### src/rtl/seq_pattern_gen.sv
// Serial pattern transmitter: shifts a latched pattern out LSB-first, repeated reps times.
// Optional `define SEQGEN_REF_EN adds exp_y, a registered 111/000 Moore detector golden model.
module seq_pattern_gen #(
  parameter int unsigned W  = 16,
  parameter int unsigned RW = 4
) (
  input  logic          clk,
  input  logic          rst,
  input  logic          start,
  input  logic          abort,
  input  logic [W-1:0]  pattern,
  input  logic [4:0]    len,
  input  logic [RW-1:0] reps,
  input  logic          idle_val,
  output logic          x,
  output logic          valid,
  output logic          busy,
`ifdef SEQGEN_REF_EN
  output logic          exp_y,
`endif
  output logic          done
);

  localparam int unsigned CW = (W > 1) ? $clog2(W) : 1;

  typedef enum logic [1:0] {IDLE, SEND, DONE} state_e;

  state_e        state_q;
  logic [W-1:0]  pat_q;
  logic [4:0]    len_q;
  logic [RW-1:0] reps_q;
  logic [CW-1:0] bit_cnt_q;
  logic [RW-1:0] rep_cnt_q;
  logic          idle_q;

  logic [4:0]    len_d;
  logic [RW-1:0] reps_d;
  logic          start_ok;
  logic          last_bit;
  logic          last_rep;

  always_comb begin
    len_d    = (32'(len) > W) ? 5'(W) : len;
    reps_d   = (reps == '0) ? RW'(1) : reps;
    start_ok = (state_q == IDLE) && start && (len != '0);
    last_bit = (5'(bit_cnt_q) == (len_q - 5'd1));
    last_rep = (rep_cnt_q == (reps_q - RW'(1)));
  end

  always_ff @(posedge clk or posedge rst) begin
    if (rst) begin
      state_q   <= IDLE;
      pat_q     <= '0;
      len_q     <= '0;
      reps_q    <= '0;
      bit_cnt_q <= '0;
      rep_cnt_q <= '0;
      idle_q    <= 1'b0;
    end else begin
      case (state_q)
        IDLE: begin
          if (start_ok) begin
            pat_q     <= pattern;
            len_q     <= len_d;
            reps_q    <= reps_d;
            idle_q    <= idle_val;
            bit_cnt_q <= '0;
            rep_cnt_q <= '0;
            state_q   <= SEND;
          end
        end
        SEND: begin
          // abort wins over the end-of-stream transition
          if (abort) begin
            state_q <= IDLE;
          end else if (last_bit) begin
            bit_cnt_q <= '0;
            if (last_rep) state_q <= DONE;
            else          rep_cnt_q <= rep_cnt_q + RW'(1);
          end else begin
            bit_cnt_q <= bit_cnt_q + CW'(1);
          end
        end
        DONE:    state_q <= IDLE;
        default: state_q <= IDLE;
      endcase
    end
  end

  assign x     = (state_q == SEND) ? pat_q[bit_cnt_q] : idle_q;
  assign valid = (state_q == SEND);
  assign busy  = (state_q == SEND);
  assign done  = (state_q == DONE);

`ifdef SEQGEN_REF_EN
  logic [1:0] run_q;
  logic [1:0] run_d;
  logic       last_q;
  logic       exp_y_q;

  always_comb begin
    run_d = 2'd1;
    if (x == last_q) run_d = (run_q == 2'd3) ? 2'd3 : run_q + 2'd1;
  end

  always_ff @(posedge clk or posedge rst) begin
    if (rst) begin
      run_q   <= '0;
      last_q  <= 1'b0;
      exp_y_q <= 1'b0;
    end else if (start_ok) begin
      run_q   <= '0;
      last_q  <= 1'b0;
      exp_y_q <= 1'b0;
    end else if (valid) begin
      run_q   <= run_d;
      last_q  <= x;
      exp_y_q <= (run_d == 2'd3);
    end else begin
      exp_y_q <= 1'b0;
    end
  end

  assign exp_y = exp_y_q;
`endif

endmodule
### config.mk
export PLATFORM = ihp-sg13g2
export DESIGN_NAME = seq_pattern_gen
export DESIGN_NICKNAME = d
export VERILOG_FILES = /design/src/rtl/seq_pattern_gen.sv
export SDC_FILE = /design/constraint.sdc
export NUM_CORES = 1
export LEC_CHECK = 0
export ABC_CLOCK_PERIOD_IN_PS = 1220
export BUFFER_PORTS_ARGS = -buffer_cell sg13g2_buf_2
export CORE_MARGIN = 18
export CORE_UTILIZATION = 52
export CTS_BUF_LIST = sg13g2_buf_2
export CTS_CLUSTER_DIAMETER = 40
export CTS_CLUSTER_SIZE = 4
export DETAILED_ROUTE_END_ITERATION = 10
export MAX_ROUTING_LAYER = Metal4
export PLACE_DENSITY = 0.79
export SKIP_CTS_REPAIR_TIMING = 1
export SLEW_MARGIN = 20
export SYNTH_ARGS = -nofsm -noshare
export SYNTH_HDL_FRONTEND = slang
export SYNTH_SLANG_ARGS = --single-unit
### constraint.sdc
create_clock -name clk -period 1.22 [get_ports clk]
set_input_delay 0 -clock clk [delete_from_list [all_inputs] [get_ports clk]]
set_output_delay 0 -clock clk [all_outputs]
set_load 0.01 [all_outputs]
==> metrics.txt, run 1 <==
# TYPE chip_impl_metric gauge
chip_impl_metric{name="vias",unit=""} 1634
chip_impl_metric{name="synth_seq_cells",unit=""} 36
chip_impl_metric{name="numCtsBuffers",unit=""} 9
chip_impl_metric{name="pins_over_their_fanout_limit",unit=""} 0
chip_impl_metric{name="clkTransAtPathRegs",unit="ns"} 0.06
chip_impl_metric{name="cp_data_required_time",unit="ns"} 1.35
chip_impl_metric{name="timing.clock.skew",unit="ns"} 0.0154
chip_impl_metric{name="cp_max_fo",unit=""} 7
chip_impl_metric{name="grt_pass1_wl",unit="mm"} 9.48
chip_impl_info{name="status",value="finished, violations left"} 1
chip_impl_info{name="synth.largest_area_cell",value="dfrbpq_1"} 1
chip_impl_metric{name="worstPathArrival",unit="ns"} 1.40
chip_impl_metric{name="detailedRoute.firstPassIterationCount",unit=""} 4
chip_impl_metric{name="via_count_of_the_first_global_routing_pass",unit=""} 1515
chip_impl_metric{name="synth.net_count",unit=""} 209
chip_impl_metric{name="leakage",unit="nW"} 162
chip_impl_metric{name="avgSynthCellArea",unit="sq um"} 19.7
chip_impl_metric{name="max_stage_delay",unit="ns"} 0.20
chip_impl_metric{name="fp.dieH",unit="um"} 118
chip_impl_metric{name="avgRoutedWirePerCell",unit="um"} 24.4
chip_impl_metric{name="yosysWarningCount",unit=""} 1
chip_impl_metric{name="period_share",unit="%"} 104
chip_impl_info{name="setup.worst_path.end_class",value="flop"} 1
chip_impl_metric{name="floorplan.die_area",unit="sq um"} 14000
chip_impl_metric{name="timing.final.hold_violations",unit=""} 0
chip_impl_metric{name="placement.setup.worst_slack",unit="ns"} -0.0553
chip_impl_metric{name="power.density_cell_area",unit="nW/um^2"} 803
chip_impl_metric{name="finalCriticalPeriod",unit="ns"} 1.27
chip_impl_metric{name="ir_drop",unit="mV"} 11.4
chip_impl_metric{name="final_util",unit="%"} 70.1
chip_impl_metric{name="drive_gt1_share",unit="%"} 21.3
chip_impl_metric{name="share_comb_of_total_power",unit="%"} 29.5
chip_impl_metric{name="fmax",unit="MHz"} 786
chip_impl_metric{name="metal3_length",unit="mm"} 2.66
chip_impl_metric{name="gpl.final_weighted_congestion",unit=""} 0.613
chip_impl_metric{name="worst_skew_pair.late_latency",unit="ns"} 0.26
chip_impl_info{name="top_layer",value="Metal4"} 1
chip_impl_metric{name="metal4_wirelength",unit="um"} 165
chip_impl_metric{name="slew_worst_pin",unit="ns"} 0.267
chip_impl_info{name="grt_setup_unrepaired",value="true"} 1
chip_impl_metric{name="ant_cells",unit=""} 0
chip_impl_metric{name="pwr-share-seq",unit="%"} 57.5
chip_impl_info{name="crit_top_cell",value="a21o_1"} 1
chip_impl_info{name="cts_root_buffer",value="buf_2"} 1
chip_impl_metric{name="setup-violations-final",unit=""} 7
chip_impl_metric{name="hpwlAfterDp",unit="mm"} 4.61
chip_impl_metric{name="fillerInstances",unit=""} 264
chip_impl_metric{name="part_of_the_total_power_dissipated_in_the_clock_network",unit="%"} 12.9
chip_impl_info{name="leading_cell_types_in_the_layout_fill_and_taps_excluded",value="48 x buf_2, 32 x dfrbpq_1, 28 x mux2_1, 26 x dlygate4sd3_1, 25 x buf_1"} 1
chip_impl_info{name="cp_slowest_cell",value="dfrbpq_1"} 1
chip_impl_metric{name="synthDominantCellAreaShare",unit="%"} 50.0
chip_impl_metric{name="rows",unit=""} 21
chip_impl_metric{name="drtIter0Drc",unit=""} 113
chip_impl_metric{name="layout-area-overhead-vs-synth",unit="%"} 29.5
chip_impl_metric{name="die-width",unit="um"} 118
chip_impl_metric{name="clock_sink_count",unit=""} 36
chip_impl_metric{name="floorplan.initialDensity",unit="%"} 54.1
chip_impl_info{name="synth.top_cells.by_area",value="dfrbpq_1 50%, mux2_1 14%, mux4_1 5.4%"} 1
chip_impl_metric{name="routedLengthmetal2",unit="mm"} 3.92
chip_impl_metric{name="grt_start_max_net_pins",unit=""} 9
chip_impl_metric{name="swShare",unit="%"} 23.4
chip_impl_metric{name="boundaryPins",unit=""} 34
chip_impl_metric{name="finalSetupTns",unit="ns"} -0.218
chip_impl_metric{name="detail_route.vias_per_cell",unit=""} 5.90
chip_impl_metric{name="crit_buf_inv",unit=""} 1
chip_impl_metric{name="seq_cell_area",unit="sq um"} 1770
chip_impl_info{name="worstSetupStartpointType",value="flop"} 1
chip_impl_metric{name="grt_remaining_overflow",unit=""} 0
chip_impl_metric{name="area_used_by_multi_input_combinational_logic",unit="sq um"} 1630
chip_impl_metric{name="worst_slew_margin_rel",unit="%"} 89.4
chip_impl_info{name="crit_type",value="reg -> reg"} 1
chip_impl_metric{name="route.detailed.drc",unit=""} 0
chip_impl_info{name="min-delay-path-class",value="in -> reg"} 1
chip_impl_metric{name="nets",unit=""} 302
chip_impl_metric{name="syn-cell-area",unit="sq um"} 3530
chip_impl_metric{name="antenna_found_initial",unit=""} 0
chip_impl_info{name="cp_cell_sequence",value="xor2_1 -> mux2_1 -> a21o_1 -> a221oi_1 -> buf_2 -> a21o_1 -> nand3_1"} 1
chip_impl_info{name="worst_path_dominant_cell_family",value="compound AO/OA/AOI/OAI gates"} 1
chip_impl_metric{name="gr-usage-all-layers",unit="%"} 8.67
chip_impl_metric{name="layout_setup_ws",unit="ns"} -0.0526
chip_impl_metric{name="drtAntennaViolNets",unit=""} 0
chip_impl_metric{name="power_switching",unit="mW"} 0.860
chip_impl_metric{name="taps",unit=""} 0
chip_impl_metric{name="post_synth_num_cell_types",unit=""} 28
chip_impl_metric{name="htreeDepth",unit=""} 3
chip_impl_metric{name="cap_viol_max_count",unit=""} 0
chip_impl_metric{name="power_report.internal_total",unit="mW"} 2.81
chip_impl_metric{name="synthesis.instances",unit=""} 179
chip_impl_info{name="clock_tree_from_tritoncts",value="built"} 1
chip_impl_metric{name="routed_wirelength",unit="mm"} 6.75
chip_impl_metric{name="core_area",unit="sq um"} 6520
chip_impl_metric{name="portion_of_the_post_synthesis_area_used_by_sequential_elements",unit="%"} 50.0
chip_impl_metric{name="portBuffers",unit=""} 33
chip_impl_info{name="failed_checks",value="negative setup slack"} 1
chip_impl_metric{name="clockBufferDepth",unit=""} 2
chip_impl_info{name="most_common_cell_after_layout_fill_and_taps_aside",value="buf_2"} 1
chip_impl_metric{name="drv_slew",unit=""} 0
-- through the flow --
stage	hold slack, ns	cell area (sq um)	power (mW)	cells
finish	0.0302	4570	3.67	277
global route	0.00306	4570	3.84	277
CTS	-0.0702	4050	3.53	246
detailed placement	0.189	3920	3.08	230
global placement	0.190	3920	3.05	230
floorplan	0.0956	3530	2.87	179
-- tightest hold or removal path, stage by stage --
cell and delay, ns:
buf_2 0.06, nor2b_1 0.07, mux2_1 0.12
-- area by class of cell --
class	instances	area share, %
timing repair buffer	89	21.5
sequential	36	38.8
multi-input combinational	126	35.7
inverter	10	1.19
clock buffer	12	2.38
clock inverter	4	0.477
-- synthesized netlist by cell type, drive strengths merged --
library cell	instances
a21oi	4
nor4	4
nor2	7
a21o	5
mux4	5
or2	3
nor3	6
nor2b	9
dfrbpq	36
nand2b	8
nand4	3
or4	2
nand3	8
xor2	2
buf	7
xnor2	2
inv	10
and4	2
and2	4
mux2	28
o21ai	12
nand2	10
a221oi	2
-- cell families (layout without fill, tap and decap cells) --
group | count (synthesis) | after routing | synth area share [%]
compound gates | 23 | 23 | 6.90
flops | 36 | 36 | 50.0
mux | 33 | 33 | 19.8
xor+xnor | 4 | 4 | 1.65
simple gates | 66 | 66 | 17.3
buf+inv | 17 | 115 | 4.32
-- power by group through the flow --
| stage | Sequential, mW | Combinational (mW) | Clock (mW) |
|---|---|---|---|
| 2_1_floorplan | 2.10 | 0.778 | 0 |
| 3_3_place_gp | 2.12 | 0.928 | 0 |
| 3_5_place_dp | 2.13 | 0.949 | 0 |
| 4_1_cts | 2.10 | 0.954 | 0.473 |
| 5_1_grt | 2.13 | 1.18 | 0.535 |
| 6_report | 2.11 | 1.08 | 0.475 |
-- registers in the layout, summed over array words and instances (netlist names) --
name	cells
reps_q	4
len_q	5
idle_q	1
pat_q	16
rep_cnt_q	4
state_q	2
bit_cnt_q	4
-- per-layer routing --
metal	vias to the layer above	track usage, %
Metal1	863	-
Metal2	730	16.7
Metal3	41	9.19
Metal4	0	0
Metal5	-	-
-- worst paths after layout --
kind,from,to,slack [ns],cells after the start
setup reg to reg,reps_q[2],rep_cnt_q[2],-0.05,7
setup / recovery,reps_q[2],rep_cnt_q[2],-0.05,7
min in group asynchronous,rst,reps_q[3],0.12,2
max in group asynchronous,rst,pat_q[8],0.79,4
hold reg to reg,pat_q[12],pat_q[12],0.32,1
hold / removal,len[1],len_q[1],0.03,3
Note: power is estimated with default switching activity, not from simulation.
==> run 2: changes to the inputs <==
Settings changed: GPL_ROUTABILITY_DRIVEN from default to 0, REMOVE_ABC_BUFFERS from default to 1.
==> run 2 against run 1 <==
Against the previous run: the run still ends with negative setup slack unresolved; clock skew decreased by 0.012 ns; utilization decreased by 0.53 points; hold slack improved by 0.0013 ns; count of clock-buffer cells in the layout decreased by 3; via count decreased by 5.4%; sequential share of layout area increased by 0.37 points; critical path type unchanged.
==> metrics.txt, run 2 (synthesis gave the netlist of run 1 again) <==
# TYPE chip_impl_metric gauge
chip_impl_metric{name="detailedRoute.firstPassIterationCount",unit=""} 4
chip_impl_metric{name="die-width",unit="um"} 118
chip_impl_info{name="gr-max-usage-layer",value="Metal2"} 1
chip_impl_metric{name="antenna_found_initial",unit=""} 0
chip_impl_metric{name="detail_route.vias_per_cell",unit=""} 5.66
chip_impl_metric{name="drive_gt1_share",unit="%"} 22.0
chip_impl_metric{name="dpl-instance-area",unit="sq um"} 3920
chip_impl_metric{name="cp_max_fo",unit=""} 6
chip_impl_metric{name="taps",unit=""} 0
chip_impl_metric{name="clock_sink_count",unit=""} 36
chip_impl_metric{name="pwr-share-seq",unit="%"} 58.8
chip_impl_metric{name="rows",unit=""} 21
chip_impl_info{name="worstHoldEndpoint",value="state_q[0]"} 1
chip_impl_metric{name="largest_register_ffs",unit=""} 16
chip_impl_metric{name="drtIter0Drc",unit=""} 141
chip_impl_metric{name="floorplan.die_area",unit="sq um"} 14000
chip_impl_metric{name="cap_viol_max_count",unit=""} 0
chip_impl_metric{name="nets",unit=""} 301
chip_impl_metric{name="routedLengthmetal2",unit="mm"} 3.68
chip_impl_metric{name="finalCriticalPeriod",unit="ns"} 1.26
chip_impl_metric{name="placement.setup.worst_slack",unit="ns"} -0.0908
chip_impl_metric{name="fmax",unit="MHz"} 793
chip_impl_info{name="setup.worst_path.end_class",value="flop"} 1
chip_impl_metric{name="leakage",unit="nW"} 158
chip_impl_metric{name="vias",unit=""} 1545
chip_impl_info{name="crit_type",value="reg -> reg"} 1
chip_impl_metric{name="gr-usage-all-layers",unit="%"} 8.30
chip_impl_metric{name="grt_pass1_wl",unit="mm"} 9.01
chip_impl_metric{name="floorplan.initialDensity",unit="%"} 54.1
chip_impl_metric{name="period_share",unit="%"} 103
chip_impl_metric{name="boundaryPins",unit=""} 34
chip_impl_metric{name="part_of_the_total_power_dissipated_in_the_clock_network",unit="%"} 11.3
chip_impl_metric{name="holdWs",unit="ns"} 0.0315
chip_impl_metric{name="setup-violations-final",unit=""} 4
chip_impl_metric{name="crit_buf_inv",unit=""} 1
chip_impl_metric{name="power.density_cell_area",unit="nW/um^2"} 792
chip_impl_metric{name="clkTransAtPathRegs",unit="ns"} 0.06
chip_impl_metric{name="ir_drop",unit="mV"} 3.91
chip_impl_metric{name="hpwlAfterDp",unit="mm"} 4.55
chip_impl_info{name="cts_root_buffer",value="buf_2"} 1
chip_impl_metric{name="cp_data_required_time",unit="ns"} 1.34
chip_impl_metric{name="power_switching",unit="mW"} 0.826
chip_impl_metric{name="layout_setup_ws",unit="ns"} -0.0405
chip_impl_metric{name="htreeDepth",unit=""} 3
chip_impl_metric{name="numCtsBuffers",unit=""} 9
chip_impl_metric{name="drv_slew",unit=""} 0
chip_impl_metric{name="worst_skew_pair.late_latency",unit="ns"} 0.25
chip_impl_metric{name="via_count_of_the_first_global_routing_pass",unit=""} 1473
chip_impl_metric{name="gr_layer_usage_metal3",unit="%"} 9.17
chip_impl_metric{name="ant_cells",unit=""} 0
chip_impl_metric{name="avgRoutedWirePerCell",unit="um"} 23.2
chip_impl_metric{name="share_comb_of_total_power",unit="%"} 29.8
chip_impl_metric{name="layout.cell_area.non_filler",unit="sq um"} 4530
chip_impl_metric{name="pins_over_their_fanout_limit",unit=""} 0
chip_impl_info{name="min-delay-path-class",value="in -> reg"} 1
chip_impl_metric{name="grt_util_metal2",unit="%"} 15.3
chip_impl_info{name="most_common_cell_after_layout_fill_and_taps_aside",value="buf_2"} 1
chip_impl_metric{name="timing.final.hold_violations",unit=""} 0
chip_impl_info{name="max_flop_register",value="pat_q"} 1
chip_impl_metric{name="layout-area-overhead-vs-synth",unit="%"} 28.6
chip_impl_metric{name="slew_worst_pin",unit="ns"} 0.290
chip_impl_metric{name="power_report.internal_total",unit="mW"} 2.76
chip_impl_metric{name="r2r.worst_path.cells",unit=""} 7
chip_impl_info{name="worstReg2RegStart",value="len_q[2]"} 1
chip_impl_metric{name="max_stage_delay",unit="ns"} 0.21
chip_impl_metric{name="setup.reg_to_reg.worst_slack",unit="ns"} -0.04
chip_impl_info{name="grt_setup_unrepaired",value="true"} 1
chip_impl_info{name="startpoint_of_the_most_critical_hold_path",value="start"} 1
chip_impl_metric{name="grt_start_max_net_pins",unit=""} 9
chip_impl_info{name="worstSetupStartpointType",value="flop"} 1
chip_impl_info{name="cp_cell_sequence",value="xnor2_1 -> mux2_1 -> or2_1 -> a221oi_1 -> buf_2 -> a21o_1 -> nand3_1"} 1
chip_impl_metric{name="core_area",unit="sq um"} 6520
chip_impl_metric{name="metal3_length",unit="mm"} 2.47
chip_impl_metric{name="portBuffers",unit=""} 33
chip_impl_info{name="leading_cell_types_in_the_layout_fill_and_taps_excluded",value="46 x buf_2, 30 x dfrbpq_1, 28 x mux2_1, 25 x dlygate4sd3_1, 24 x buf_1"} 1
chip_impl_metric{name="routed_wirelength",unit="mm"} 6.34
chip_impl_metric{name="metal4_wirelength",unit="um"} 187
chip_impl_info{name="reg.largest.list",value="pat_q x16, len_q x5"} 1
chip_impl_metric{name="route.detailed.drc",unit=""} 0
chip_impl_metric{name="grt_remaining_overflow",unit=""} 0
chip_impl_metric{name="worst_slew_margin_rel",unit="%"} 88.4
chip_impl_metric{name="global_route.usage.metal4",unit="%"} 0.102
chip_impl_metric{name="swShare",unit="%"} 23.0
chip_impl_info{name="cp_slowest_cell",value="dfrbpq_2"} 1
chip_impl_info{name="worst_path_dominant_cell_family",value="compound AO/OA/AOI/OAI gates"} 1
chip_impl_metric{name="clockBufferDepth",unit=""} 2
chip_impl_metric{name="worstPathArrival",unit="ns"} 1.38
chip_impl_metric{name="timing.clock.skew",unit="ns"} 0.00392
chip_impl_metric{name="drtAntennaViolNets",unit=""} 0
chip_impl_metric{name="fp.dieH",unit="um"} 118
chip_impl_info{name="failed_checks",value="negative setup slack"} 1
chip_impl_info{name="clock_tree_from_tritoncts",value="built"} 1
chip_impl_metric{name="timing.hold.worst_path_depth",unit=""} 5
chip_impl_info{name="status",value="finished, violations left"} 1
chip_impl_info{name="worst_r2r_endpoint",value="rep_cnt_q[2]"} 1
[run 2: power groups by stage]
stage	Combinational [mW]	Clock, mW	Sequential [mW]
after floorplan	0.677	0	2.13
after global placement	0.924	0	2.12
after detailed placement	0.948	0	2.12
after CTS	0.952	0.418	2.10
after global routing	1.17	0.456	2.14
final	1.07	0.407	2.11
[run 2: how the worst max path moves through the flow]
| stage | startpoint | end | cells after the start |
|---|---|---|---|
| finish | len_q[2] | rep_cnt_q[2] | 7 |
| global route | len_q[2] | rep_cnt_q[2] | 7 |
| CTS | bit_cnt_q[0] | x | 5 |
| detailed placement | rep_cnt_q[2] | rep_cnt_q[2] | 7 |
| global placement | reps_q[2] | rep_cnt_q[1] | 7 |
| floorplan | state_q[1] | bit_cnt_q[1] | 4 |
[run 2: worst min-delay path: stages]
cell and delay, ns:
buf_2 0.06, o21ai_1 0.06, nor3_1 0.06, inv_1 0.04, o21ai_1 0.04
[run 2: final cells by class]
type                    instances  area, sq um
fillers                       290         1980
inverters                      10         54.4
multi-input cells             126         1630
clock inverters                 4         21.8
clock buffers                   9         81.6
repair buffers                 88          965
flip-flops and latches         36         1770
[run 2: per-layer routing]
layer / vias up / part of all wire [%]
Metal1: 858 / -
Metal2: 660 / 58
Metal3: 27 / 39
Metal4: 0 / 3.0
Metal5: - / 0
[run 2: stage by stage]
step / instances / setup TNS, ns / utilization, % / total power [mW]
after floorplan: 172 / -22.02 / - / 2.80
after global placement: 231 / -0.0974 / 60.2 / 3.04
after detailed placement: 231 / -0.246 / 60.2 / 3.07
after CTS: 244 / -0.429 / 61.8 / 3.47
after global routing: 273 / -0.768 / 69.6 / 3.76
final: 273 / -0.129 / 69.6 / 3.59
==> run 3: changes to the inputs <==
==> constraint.sdc (replaced) <==
create_clock -name clk -period 1.22 [get_ports clk]
set_input_delay 0.183 -clock clk [delete_from_list [all_inputs] [get_ports clk]]
set_output_delay 0.183 -clock clk [all_outputs]
set_load 0.01 [all_outputs]
==> run 3 against run 2 <==
Against the previous run: the run still ends with negative setup slack unresolved; combinational power about the same; total power is 0.69% higher; via count is 1.4% higher; cell area decreased by 5.5%; highest routed layer unchanged.
==> metrics.txt, run 3 (synthesis gave the netlist of run 1 again) <==
# TYPE chip_impl_metric gauge
chip_impl_metric{name="worst_slew_margin_rel",unit="%"} 89.6
chip_impl_metric{name="timing.final.hold_violations",unit=""} 0
chip_impl_metric{name="grt_pass1_wl",unit="mm"} 9.70
chip_impl_metric{name="ant_cells",unit=""} 0
chip_impl_metric{name="avgRoutedWirePerCell",unit="um"} 24.1
chip_impl_metric{name="holdWs",unit="ns"} 0.121
chip_impl_info{name="most_common_cell_after_layout_fill_and_taps_aside",value="buf_2"} 1
chip_impl_metric{name="htreeDepth",unit=""} 3
chip_impl_info{name="status",value="finished, violations left"} 1
chip_impl_metric{name="metal4_wirelength",unit="um"} 271
chip_impl_metric{name="portBuffers",unit=""} 33
chip_impl_metric{name="vias",unit=""} 1566
chip_impl_info{name="cp_cell_sequence",value="buf_8 -> mux4_1 -> mux4_1 -> mux2_1 -> buf_2"} 1
chip_impl_metric{name="routedLengthmetal2",unit="mm"} 3.41
chip_impl_metric{name="cp_data_required_time",unit="ns"} 1.04
chip_impl_metric{name="routed_wirelength",unit="mm"} 6.30
chip_impl_info{name="reg.largest.list",value="pat_q x16, len_q x5"} 1
chip_impl_metric{name="floorplan.initialDensity",unit="%"} 54.1
chip_impl_metric{name="numCtsBuffers",unit=""} 9
chip_impl_metric{name="grt_remaining_overflow",unit=""} 0
chip_impl_metric{name="rows",unit=""} 21
chip_impl_metric{name="via_count_of_the_first_global_routing_pass",unit=""} 1601
chip_impl_metric{name="drive_gt1_share",unit="%"} 25.2
chip_impl_metric{name="layout-area-overhead-vs-synth",unit="%"} 21.5
chip_impl_metric{name="fin_cells",unit=""} 262
chip_impl_info{name="setup.worst_path.end_class",value="output pin"} 1
chip_impl_metric{name="worst_skew_pair.late_latency",unit="ns"} 0.25
chip_impl_info{name="worstSetupStartpointType",value="flop"} 1
chip_impl_metric{name="fp.dieH",unit="um"} 118
chip_impl_metric{name="worstPathArrival",unit="ns"} 1.18
chip_impl_metric{name="detail_route.vias_per_cell",unit=""} 5.98
chip_impl_info{name="max_flop_register",value="pat_q"} 1
chip_impl_metric{name="boundaryPins",unit=""} 34
chip_impl_metric{name="timing.clock.skew",unit="ns"} 0.00769
chip_impl_metric{name="metal3_length",unit="mm"} 2.63
chip_impl_info{name="min-delay-path-class",value="in -> reg"} 1
chip_impl_metric{name="setup-violations-final",unit=""} 8
chip_impl_info{name="crit_type",value="reg -> out"} 1
chip_impl_metric{name="antenna_found_initial",unit=""} 0
chip_impl_metric{name="layout_setup_ws",unit="ns"} -0.139
chip_impl_metric{name="route.detailed.drc",unit=""} 0
chip_impl_metric{name="clockBufferDepth",unit=""} 2
chip_impl_metric{name="fmax",unit="MHz"} 736
chip_impl_metric{name="drtAntennaViolNets",unit=""} 0
chip_impl_info{name="cp_slowest_cell",value="mux4_1"} 1
chip_impl_metric{name="drtIter0Drc",unit=""} 78
chip_impl_metric{name="dpl.cell_count",unit=""} 236
chip_impl_info{name="worstSetupStartpoint",value="bit_cnt_q[0]"} 1
chip_impl_metric{name="hpwlAfterDp",unit="mm"} 4.69
chip_impl_metric{name="final_util",unit="%"} 65.7
chip_impl_metric{name="grt_start_max_net_pins",unit=""} 9
chip_impl_metric{name="finalCriticalPeriod",unit="ns"} 1.36
chip_impl_info{name="cts_root_buffer",value="buf_2"} 1
chip_impl_metric{name="cp_max_fo",unit=""} 7
chip_impl_metric{name="gr-usage-all-layers",unit="%"} 8.91
chip_impl_metric{name="power.density_cell_area",unit="nW/um^2"} 844
chip_impl_metric{name="ir_drop",unit="mV"} 6.02
chip_impl_info{name="crit_top_cell",value="mux4_1"} 1
chip_impl_metric{name="area_used_by_multi_input_combinational_logic",unit="sq um"} 1660
chip_impl_metric{name="seq_cell_area",unit="sq um"} 1770
chip_impl_metric{name="fillerInstances",unit=""} 328
chip_impl_info{name="startpoint_of_the_most_critical_hold_path",value="pattern[6]"} 1
chip_impl_metric{name="taps",unit=""} 0
chip_impl_metric{name="core_area",unit="sq um"} 6520
chip_impl_metric{name="totalPowerFinal",unit="mW"} 3.61
chip_impl_metric{name="placement.setup.worst_slack",unit="ns"} -0.124
chip_impl_metric{name="leakage",unit="nW"} 163
chip_impl_metric{name="finalSetupTns",unit="ns"} -0.266
chip_impl_metric{name="slew_worst_pin",unit="ns"} 0.260
chip_impl_metric{name="drv_slew",unit=""} 0
chip_impl_metric{name="dpl-instance-area",unit="sq um"} 4020
chip_impl_info{name="grt_setup_unrepaired",value="true"} 1
chip_impl_metric{name="period_share",unit="%"} 111
chip_impl_metric{name="die-width",unit="um"} 118
chip_impl_info{name="worstReg2RegStart",value="reps_q[2]"} 1
chip_impl_metric{name="clock_sink_count",unit=""} 36
chip_impl_metric{name="detailedRoute.firstPassIterationCount",unit=""} 4
chip_impl_info{name="failed_checks",value="negative setup slack"} 1
chip_impl_info{name="leading_cell_types_in_the_layout_fill_and_taps_excluded",value="48 x buf_2, 34 x buf_1, 31 x dfrbpq_1, 28 x mux2_1, 14 x inv_1"} 1
chip_impl_metric{name="pins_over_their_fanout_limit",unit=""} 0
chip_impl_metric{name="max_stage_delay",unit="ns"} 0.23
chip_impl_info{name="clock_tree_from_tritoncts",value="built"} 1
chip_impl_metric{name="floorplan.die_area",unit="sq um"} 14000
chip_impl_metric{name="cap_viol_max_count",unit=""} 0
chip_impl_metric{name="nets",unit=""} 290
chip_impl_metric{name="clkTransAtPathRegs",unit="ns"} 0.06
chip_impl_metric{name="layout.cell_area.non_filler",unit="sq um"} 4280
chip_impl_metric{name="largest_register_ffs",unit=""} 16
==> run 3: changes by cell type in the layout (fill, tap and decap cells not counted), sizes merged <==
cell / delta
dlygate4sd3: -25
buf: +14
==> run 3: cell type report <==
class	count	share of cell area, %
flip-flops and latches	36	41.4
clock inverters	4	0.508
clock buffers	9	1.91
repair buffers	77	16.2
inverters	10	1.27
multi-input cells	126	38.7
==> run 3: power by group <==
part	total, mW	switching (mW)	internal (mW)
Sequential	2.11	0.132	1.97
Clock	0.414	0.259	0.155
Combinational	1.10	0.467	0.629
Total	3.61	0.858	2.76
==> run 3: path summary, 6_finish.rpt <==
check	to	depth (start not counted)	slack, ns
worst min-delay path	pat_q[6]	2	0.12
max in group asynchronous	state_q[1]	3	0.64
worst min register to register	pat_q[14]	1	0.32
worst max-delay path	x	5	-0.14
worst max register to register	rep_cnt_q[2]	8	-0.04
min in group asynchronous	rep_cnt_q[3]	2	0.28
==> run 3: layer usage <==
layer / vias to the layer above / GRT usage, % / part of all wire (%)
Metal1: 839 / - / -
Metal2: 686 / 16.6 / 54
Metal3: 41 / 9.63 / 42
Metal4: 0 / 0.272 / 4.3
Metal5: - / - / 0
==> run 3: critical path: cells and delay by family, from the launching register on <==
kind                   cells  cell delay (ns)
flip-flops                 1             0.21
buffers and inverters      2             0.18
multiplexers               3             0.54
